--- src/rtl/ecc_pkg.sv ---
// Shared defaults and helpers for the ECC decode arbiter and its tag FIFO.
package ecc_pkg;

    localparam int NUM_REQ    = 4;
    localparam int DATA_WIDTH = 16;
    localparam int ENC_WIDTH  = 21;

    // Width of a requester index; stays at least one bit for a single requester.
    function automatic int tag_bits(input int n);
        return (n > 1) ? $clog2(n) : 1;
    endfunction

    localparam int TAG_WIDTH = tag_bits(NUM_REQ);
    typedef logic [TAG_WIDTH-1:0] tag_t;

endpackage

--- src/rtl/ecc_tag_fifo.sv ---
// In-flight tag FIFO: records which requester owns each codeword inside the decoder.
module ecc_tag_fifo #(
    parameter int WIDTH = 2,
    parameter int DEPTH = 4
) (
    input  logic                       clk,
    input  logic                       rstb,
    input  logic                       push,
    input  logic [WIDTH-1:0]           push_data,
    input  logic                       pop,
    output logic [WIDTH-1:0]           pop_data,
    output logic                       full,
    output logic                       empty,
    output logic [$clog2(DEPTH+1)-1:0] count
);

    localparam int PW = (DEPTH > 1) ? $clog2(DEPTH) : 1;
    localparam int CW = $clog2(DEPTH + 1);

    logic [WIDTH-1:0] mem [DEPTH];
    logic [PW-1:0]    wr_ptr;
    logic [PW-1:0]    rd_ptr;
    logic             do_push;
    logic             do_pop;

    assign full     = (count == CW'(DEPTH));
    assign empty    = (count == '0);
    assign do_push  = push && !full;
    assign do_pop   = pop && !empty;
    assign pop_data = mem[rd_ptr];

    // NOTE: storage is not reset; occupancy is tracked only by the pointers and count.
    always_ff @(posedge clk) begin
        if (do_push) mem[wr_ptr] <= push_data;
    end

    always_ff @(posedge clk or negedge rstb) begin
        if (!rstb) begin
            wr_ptr <= '0;
            rd_ptr <= '0;
            count  <= '0;
        end else begin
            if (do_push) wr_ptr <= (wr_ptr == PW'(DEPTH - 1)) ? '0 : wr_ptr + 1'b1;
            if (do_pop)  rd_ptr <= (rd_ptr == PW'(DEPTH - 1)) ? '0 : rd_ptr + 1'b1;
            case ({do_push, do_pop})
                2'b10:   count <= count + 1'b1;
                2'b01:   count <= count - 1'b1;
                default: count <= count;
            endcase
        end
    end

endmodule

--- src/rtl/ecc_decode_arbiter.sv ---
// Round-robin share of one ECC decode pipeline between NUM_REQ requesters,
// routing each decoded word back to its owner through an in-flight tag FIFO.
module ecc_decode_arbiter #(
    parameter int NUM_REQ    = ecc_pkg::NUM_REQ,
    parameter int DATA_WIDTH = ecc_pkg::DATA_WIDTH,
    parameter int ENC_WIDTH  = ecc_pkg::ENC_WIDTH,
    parameter int TAG_DEPTH  = 4
) (
    input  logic                            clk,
    input  logic                            rstb,
    input  logic [NUM_REQ-1:0]              req_valid,
    input  logic [NUM_REQ*ENC_WIDTH-1:0]    req_encoded,
    output logic [NUM_REQ-1:0]              req_ready,
    output logic [NUM_REQ-1:0]              rsp_valid,
    output logic [NUM_REQ*DATA_WIDTH-1:0]   rsp_decoded,
    input  logic [NUM_REQ-1:0]              rsp_ready,
    output logic                            dec_valid_in,
    output logic [ENC_WIDTH-1:0]            dec_encoded,
    input  logic                            dec_valid_out,
    input  logic [DATA_WIDTH-1:0]           dec_decoded,
    output logic                            err_underflow
);

    localparam int TW = ecc_pkg::tag_bits(NUM_REQ);
    localparam int CW = $clog2(TAG_DEPTH + 1);

    logic [NUM_REQ-1:0] pend;
    logic [NUM_REQ-1:0] eligible;
    logic [TW-1:0]      last_grant;
    logic [TW-1:0]      grant_idx;
    logic [TW-1:0]      cand;
    logic [TW-1:0]      pop_tag;
    logic [CW-1:0]      fifo_count;
    logic               fifo_full;
    logic               fifo_empty;
    logic               found;
    logic               xfer;
    logic               pop;
    int                 idx;

    assign eligible = req_valid & ~pend;
    assign xfer     = |(req_valid & req_ready);
    assign pop      = dec_valid_out && !fifo_empty;

    // NOTE: every always_comb output gets a default first, so no path can infer a latch.
    always_comb begin
        found     = 1'b0;
        grant_idx = '0;
        cand      = '0;
        idx       = 0;
        req_ready = '0;
        for (int k = 1; k <= NUM_REQ; k++) begin
            idx = int'(last_grant) + k;
            if (idx >= NUM_REQ) idx = idx - NUM_REQ;
            cand = TW'(idx);
            if (!found && eligible[cand]) begin
                found     = 1'b1;
                grant_idx = cand;
            end
        end
        // Tag space is judged on the pre-pop count, so a full FIFO blocks even on a pop cycle.
        if (rstb && found && (fifo_count < CW'(TAG_DEPTH))) req_ready[grant_idx] = 1'b1;
    end

    ecc_tag_fifo #(
        .WIDTH (TW),
        .DEPTH (TAG_DEPTH)
    ) u_tag_fifo (
        .clk       (clk),
        .rstb      (rstb),
        .push      (xfer),
        .push_data (grant_idx),
        .pop       (pop),
        .pop_data  (pop_tag),
        .full      (fifo_full),
        .empty     (fifo_empty),
        .count     (fifo_count)
    );

    // NOTE: sequential state uses non-blocking assignments so every register samples pre-edge values.
    always_ff @(posedge clk or negedge rstb) begin
        if (!rstb) begin
            pend          <= '0;
            last_grant    <= TW'(NUM_REQ - 1);
            dec_valid_in  <= 1'b0;
            dec_encoded   <= '0;
            rsp_valid     <= '0;
            rsp_decoded   <= '0;
            err_underflow <= 1'b0;
        end else begin
            dec_valid_in <= xfer;
            if (xfer) begin
                last_grant  <= grant_idx;
                dec_encoded <= req_encoded[grant_idx*ENC_WIDTH +: ENC_WIDTH];
            end
            if (dec_valid_out && fifo_empty) err_underflow <= 1'b1;
            for (int i = 0; i < NUM_REQ; i++) begin
                // pend stays set through the handshake cycle, so re-grant waits one cycle.
                if (xfer && (grant_idx == TW'(i))) pend[i] <= 1'b1;
                else if (rsp_valid[i] && rsp_ready[i]) pend[i] <= 1'b0;

                if (pop && (pop_tag == TW'(i))) begin
                    rsp_valid[i]                             <= 1'b1;
                    rsp_decoded[i*DATA_WIDTH +: DATA_WIDTH] <= dec_decoded;
                end else if (rsp_valid[i] && rsp_ready[i]) begin
                    rsp_valid[i] <= 1'b0;
                end
            end
        end
    end

endmodule
--- config.mk ---
export PLATFORM = asap7
export DESIGN_NAME = ecc_decode_arbiter
export DESIGN_NICKNAME = d
export VERILOG_FILES = /design/src/rtl/ecc_pkg.sv /design/src/rtl/ecc_tag_fifo.sv /design/src/rtl/ecc_decode_arbiter.sv
export SDC_FILE = /design/constraint.sdc
export NUM_CORES = 1
export LEC_CHECK = 0
export BUFFER_PORTS_ARGS = -buffer_cell BUFx2_ASAP7_75t_R
export CORE_MARGIN = 1.2
export CORE_UTILIZATION = 45
export CORNER = WC
export DETAILED_ROUTE_END_ITERATION = 8
export GPL_TIMING_DRIVEN = 0
export PLACE_DENSITY = 0.72
export RECOVER_POWER = 100
export SYNTH_ARGS = -nofsm -noshare
export SYNTH_HDL_FRONTEND = slang
export SYNTH_SLANG_ARGS = --single-unit
--- constraint.sdc ---
# times in ps, capacitances in fF
create_clock -name clk -period 615 [get_ports clk]
set_input_delay 61.5 -clock clk [delete_from_list [all_inputs] [get_ports clk]]
set_output_delay 61.5 -clock clk [all_outputs]
set_load 3 [all_outputs]
==> flow_summary.html <==
<table>
<tr><th>Metric</th><th>Value</th></tr>
<tr><th colspan="2">STA</th></tr>
<tr><td>Maximum clock frequency</td><td>1.68 GHz</td></tr>
<tr><td>Crit share post-route</td><td>96.7%</td></tr>
<tr><td>Final max-slew violation count</td><td>47</td></tr>
<tr><td>Final critical path time including I/O delays and setup</td><td>595 ps</td></tr>
<tr><td>Slew margin rel.</td><td>-1.84%</td></tr>
<tr><td>Pin slew with the least headroom to its limit</td><td>326 ps</td></tr>
<tr><td>Unrepaired setup endpoints after global routing</td><td>false</td></tr>
<tr><td>Worst clock skew</td><td>8.41 ps</td></tr>
<tr><td>Setup violation total in the final timing report</td><td>0</td></tr>
<tr><td>Hold violation count in the final report</td><td>0</td></tr>
<tr><td>Hold_ws</td><td>17.9 ps</td></tr>
<tr><th colspan="2">Routing</th></tr>
<tr><td>Final Routed Wirelength</td><td>2210 um</td></tr>
<tr><td>Total number of vias</td><td>7070</td></tr>
<tr><td>Count of routing violations after the opening detailed-route iteration</td><td>197</td></tr>
<tr><td>Vias/cell</td><td>6.61</td></tr>
<tr><td>Antenna viol nets, final</td><td>0</td></tr>
<tr><td>Pre-antenna DRT Iters</td><td>3</td></tr>
<tr><td>Post-detailed-route DRC marker count</td><td>0</td></tr>
<tr><td>Average wire per standard cell</td><td>2.06 um</td></tr>
<tr><th colspan="2">Critical path</th></tr>
<tr><td>Reg-to-Reg End</td><td>dec_encoded[14]$_DFFE_PN0P_</td></tr>
<tr><td>Series of cell instances along the critical path</td><td>AND2x4, OR3x1, OA211x2, BUFx12f, NOR2x2, BUFx6f, AND2x2, BUFx2</td></tr>
<tr><td>Number of cells on the critical path</td><td>8</td></tr>
<tr><td>WP data required</td><td>554 ps</td></tr>
<tr><td>Worst Setup Start Kind</td><td>flip-flop</td></tr>
<tr><td>Crit-path leading delay family</td><td>simple AND/OR/NAND/NOR gates</td></tr>
<tr><td>Destination of the critical timing path</td><td>req_ready[0]</td></tr>
<tr><td>Start point of the critical path</td><td>pend[3]$_DFFE_PN0P_</td></tr>
<tr><td>Number of cells traversed by the worst register-to-register path</td><td>9</td></tr>
<tr><td>Crit path DAT</td><td>533 ps</td></tr>
<tr><td>Slack of the worst reg-to-reg path</td><td>62 ps</td></tr>
<tr><td>Critical register-to-register path startpoint</td><td>pend[3]$_DFFE_PN0P_</td></tr>
<tr><td>Kind of critical path</td><td>flip-flop to output pin</td></tr>
<tr><td>Biggest fanout along the worst timing path</td><td>10</td></tr>
<tr><td>Worst Path Buf+Inv</td><td>3</td></tr>
<tr><td>CP endpoint kind</td><td>output pin</td></tr>
<tr><td>Crit-path max cell delay</td><td>121 ps</td></tr>
<tr><td>Cell with the largest stage delay on the worst path</td><td>DFFASRHQNx1</td></tr>
<tr><th colspan="2">Place</th></tr>
<tr><td>Dpl hpwl</td><td>1710 um</td></tr>
<tr><td>Total of buffers placed on input and output ports</td><td>205</td></tr>
<tr><td>Cell area after placement</td><td>110 um^2</td></tr>
<tr><td>Final RePlAce weighted congestion</td><td>0.561</td></tr>
<tr><th colspan="2">Floorplanning</th></tr>
<tr><td>Starting Density</td><td>46.4%</td></tr>
<tr><td>Count of pins on the block boundary</td><td>206</td></tr>
<tr><td>Die outline area</td><td>265 um^2</td></tr>
<tr><td>DIE HEIGHT</td><td>16.3 um</td></tr>
<tr><td>Floorplan row count</td><td>50</td></tr>
<tr><td>Die boundary width</td><td>16.3 um</td></tr>
<tr><td>Core Box Area</td><td>187 um^2</td></tr>
<tr><th colspan="2">Outcome</th></tr>
<tr><td>Result of the run</td><td>finished with violations</td></tr>
<tr><td>Violated checks</td><td>max-slew violations</td></tr>
<tr><th colspan="2">Synthesis</th></tr>
<tr><td>Number of distinct standard cells referenced by the synthesized netlist</td><td>32</td></tr>
<tr><td>Portion of the post-synthesis area used by sequential elements</td><td>48.2%</td></tr>
<tr><td>Top_reg_cell synth</td><td>DFFASRHQNx1</td></tr>
<tr><td>Fraction of post-synthesis cell area in the top cell type by area</td><td>45.6%</td></tr>
<tr><td>Ranking of synthesized cells by area</td><td>DFFASRHQNx1 46%, AO21x1 12%, OA21x2 6.1%, INVx1 5.3%, NOR2x1 3.9%</td></tr>
<tr><td>Number of synthesized register bits</td><td>112</td></tr>
<tr><td>Mapped Cells</td><td>616</td></tr>
<tr><td>Warnings from Yosys</td><td>1</td></tr>
<tr><td>Biggest area consumer among synthesized cells</td><td>DFFASRHQNx1</td></tr>
<tr><td>Syn_area_per_cell</td><td>0.140 um^2</td></tr>
<tr><td>Netlist Area Pre-Place</td><td>86.5 um^2</td></tr>
<tr><td>Fraction of registers with async set/reset</td><td>92.9%</td></tr>
<tr><th colspan="2">Clock tree</th></tr>
<tr><td>CTS tree</td><td>built</td></tr>
<tr><td>Latest clock arrival within the worst-skew pair</td><td>98 ps</td></tr>
<tr><td>Clock sink count</td><td>112</td></tr>
<tr><td>Number of buffers on the longest clock path</td><td>2</td></tr>
<tr><td>H-Tree Depth</td><td>3</td></tr>
<tr><td>Clock transition at the registers of the reported paths</td><td>48 ps</td></tr>
<tr><td>Root cell of the clock tree</td><td>BUFx4</td></tr>
<tr><td>Number of buffers inserted during clock tree synthesis</td><td>9</td></tr>
<tr><th colspan="2">Finish</th></tr>
<tr><td>Total Nets Final</td><td>1076</td></tr>
<tr><td>Fraction of final layout cells sized beyond drive strength 1</td><td>42.8%</td></tr>
<tr><td>FF+latch area</td><td>41.8 um^2</td></tr>
<tr><td>N_diodes</td><td>0</td></tr>
<tr><td>Most common library cell in the layout ignoring fill and taps</td><td>BUFx2</td></tr>
<tr><td>Layout overhead on the synthesized area</td><td>30.7%</td></tr>
<tr><td>Final Instance Area</td><td>113 um^2</td></tr>
<tr><td>Top library cells by usage in the layout, fill and taps aside</td><td>269 x BUFx2, 120 x AO21x1, 104 x INVx1, 104 x DFFASRHQNx1, 104 x TIEHIx1</td></tr>
<tr><td>Area of the multi-input gates</td><td>35.4 um^2</td></tr>
<tr><td>Filler cell count in the final layout</td><td>1045</td></tr>
<tr><th colspan="2">Global routing</th></tr>
<tr><td>Overall overflow remaining after global route</td><td>0</td></tr>
<tr><td>First-pass GRT wire length</td><td>3370 um</td></tr>
<tr><td>Vias in the first global route</td><td>6405</td></tr>
<tr><td>Overall global routing resource usage</td><td>10.0%</td></tr>
<tr><td>Largest net degree at the start of global routing</td><td>47</td></tr>
<tr><th colspan="2">Power and ir drop</th></tr>
<tr><td>Lkg Pwr</td><td>1120 nW</td></tr>
<tr><td>Pwr dens</td><td>9790 nW/um^2</td></tr>
<tr><td>Worst vdd rail ir drop</td><td>2.66 mV</td></tr>
<tr><th colspan="2">Run</th></tr>
<tr><td>Reported max-cap violation count</td><td>0</td></tr>
<tr><th colspan="2">Hold path</th></tr>
<tr><td>Hold Path Origin</td><td>rsp_ready[3]</td></tr>
<tr><td>Path category of the worst min-delay check</td><td>input pin to flip-flop</td></tr>
</table>
layout make-up:
class,count,share of cell area [%]
clock inverters,2,0.374
tie cells,104,4.02
plain buffers,42,3.87
inverters,105,4.09
clock buffers,14,1.64
flip-flops and latches,112,36.9
multi-input cells,355,31.3
repair buffers,236,15.2
well taps,100,2.58
metrics by stage:
step           setup TNS [ps]  util (%)  cells  power [mW]  setup slack, ps
5_1_grt                     0      60.6   1070        1.15            0.329
6_report                    0      60.6   1070        1.11             20.1
4_1_cts                     0      61.1   1069        1.12             5.61
3_5_place_dp                0      58.8   1026        1.02             50.9
3_3_place_gp            -3784      58.4   1024        1.01             -147
2_1_floorplan               0         -    719       0.859              133
worst min-delay path by stage:
stage | end | slack, ps | depth (start not counted)
2_1_floorplan | last_grant[0]$_DFFE_PN1P_ | 19 | 0
3_3_place_gp | rsp_valid[3]$_DFFE_PN0P_ | 82 | 1
3_5_place_dp | rsp_decoded[26]$_DFFE_PN0P_ | 83 | 1
4_1_cts | rsp_decoded[27]$_DFFE_PN0P_ | 3 | 3
5_1_grt | rsp_decoded[37]$_DFFE_PN0P_ | 12 | 3
6_report | rsp_valid[3]$_DFFE_PN0P_ | 18 | 4
synthesized netlist by cell type (7+ instances only):
master         n
AO21x1       120
BUFx2         24
AND2x2        26
AO221x2       21
OR3x1          8
OA21x2        52
DFFASRHQNx1  104
AND4x1        32
NAND2x1       14
DFFHQNx1       8
INVx1        104
BUFx6f         7
AND3x1        10
NOR2x1        39
what timing repair did:
| action | in CTS | in global routing |
|---|---|---|
| hold buffers | 24 | 1 |
| setup buffers | 3 | 1 |
| resized for setup | 3 | 0 |
| hold endpoints to repair | 66 | 2 |
| pin swaps | 0 | 1 |
| endpoints found under the setup margin | 3 | 3 |
worst min-delay path, cell delays in order:
cell	delay (ps)
BUFx2	19
BUFx2	26
BUFx2	26
OAI21x1	13
power by group:
| group | switching [mW] | internal (mW) | leakage [nW] |
|---|---|---|---|
| clock | 0.0545 | 0.0464 | 36.9 |
| sequential | 0.0448 | 0.287 | 265 |
| combinational | 0.350 | 0.324 | 815 |
state kept, by name, indices dropped and copies added (netlist names):
register           count
last_grant             2
err_underflow          1
u_tag_fifo.count       3
pend                   4
dec_encoded           21
u_tag_fifo.mem         8
dec_valid_in           1
u_tag_fifo.wr_ptr      2
rsp_valid              4
rsp_decoded           64
u_tag_fifo.rd_ptr      2
per-layer routing:
metal | track usage (%) | part of all wire (%) | vias up | wire length, um
M1 | - | - | 2643 | -
M2 | 22.7 | 36 | 3783 | 799
M3 | 18.5 | 45 | 532 | 985
M4 | 3.91 | 13 | 112 | 280
M5 | 4.27 | 6.3 | 0 | 139
M6 | 0 | 0 | 0 | 0
M7 | 0 | 0 | - | 0
cells by family after synthesis:
logic type,after synthesis,share of synthesized area (%)
buf+inv,148,10.8
compound gates,211,24.7
other cells,1,0.0505
xor+xnor,6,1.11
simple gates,138,15.0
flops,112,48.2
Power figures use the tool's default switching activity.
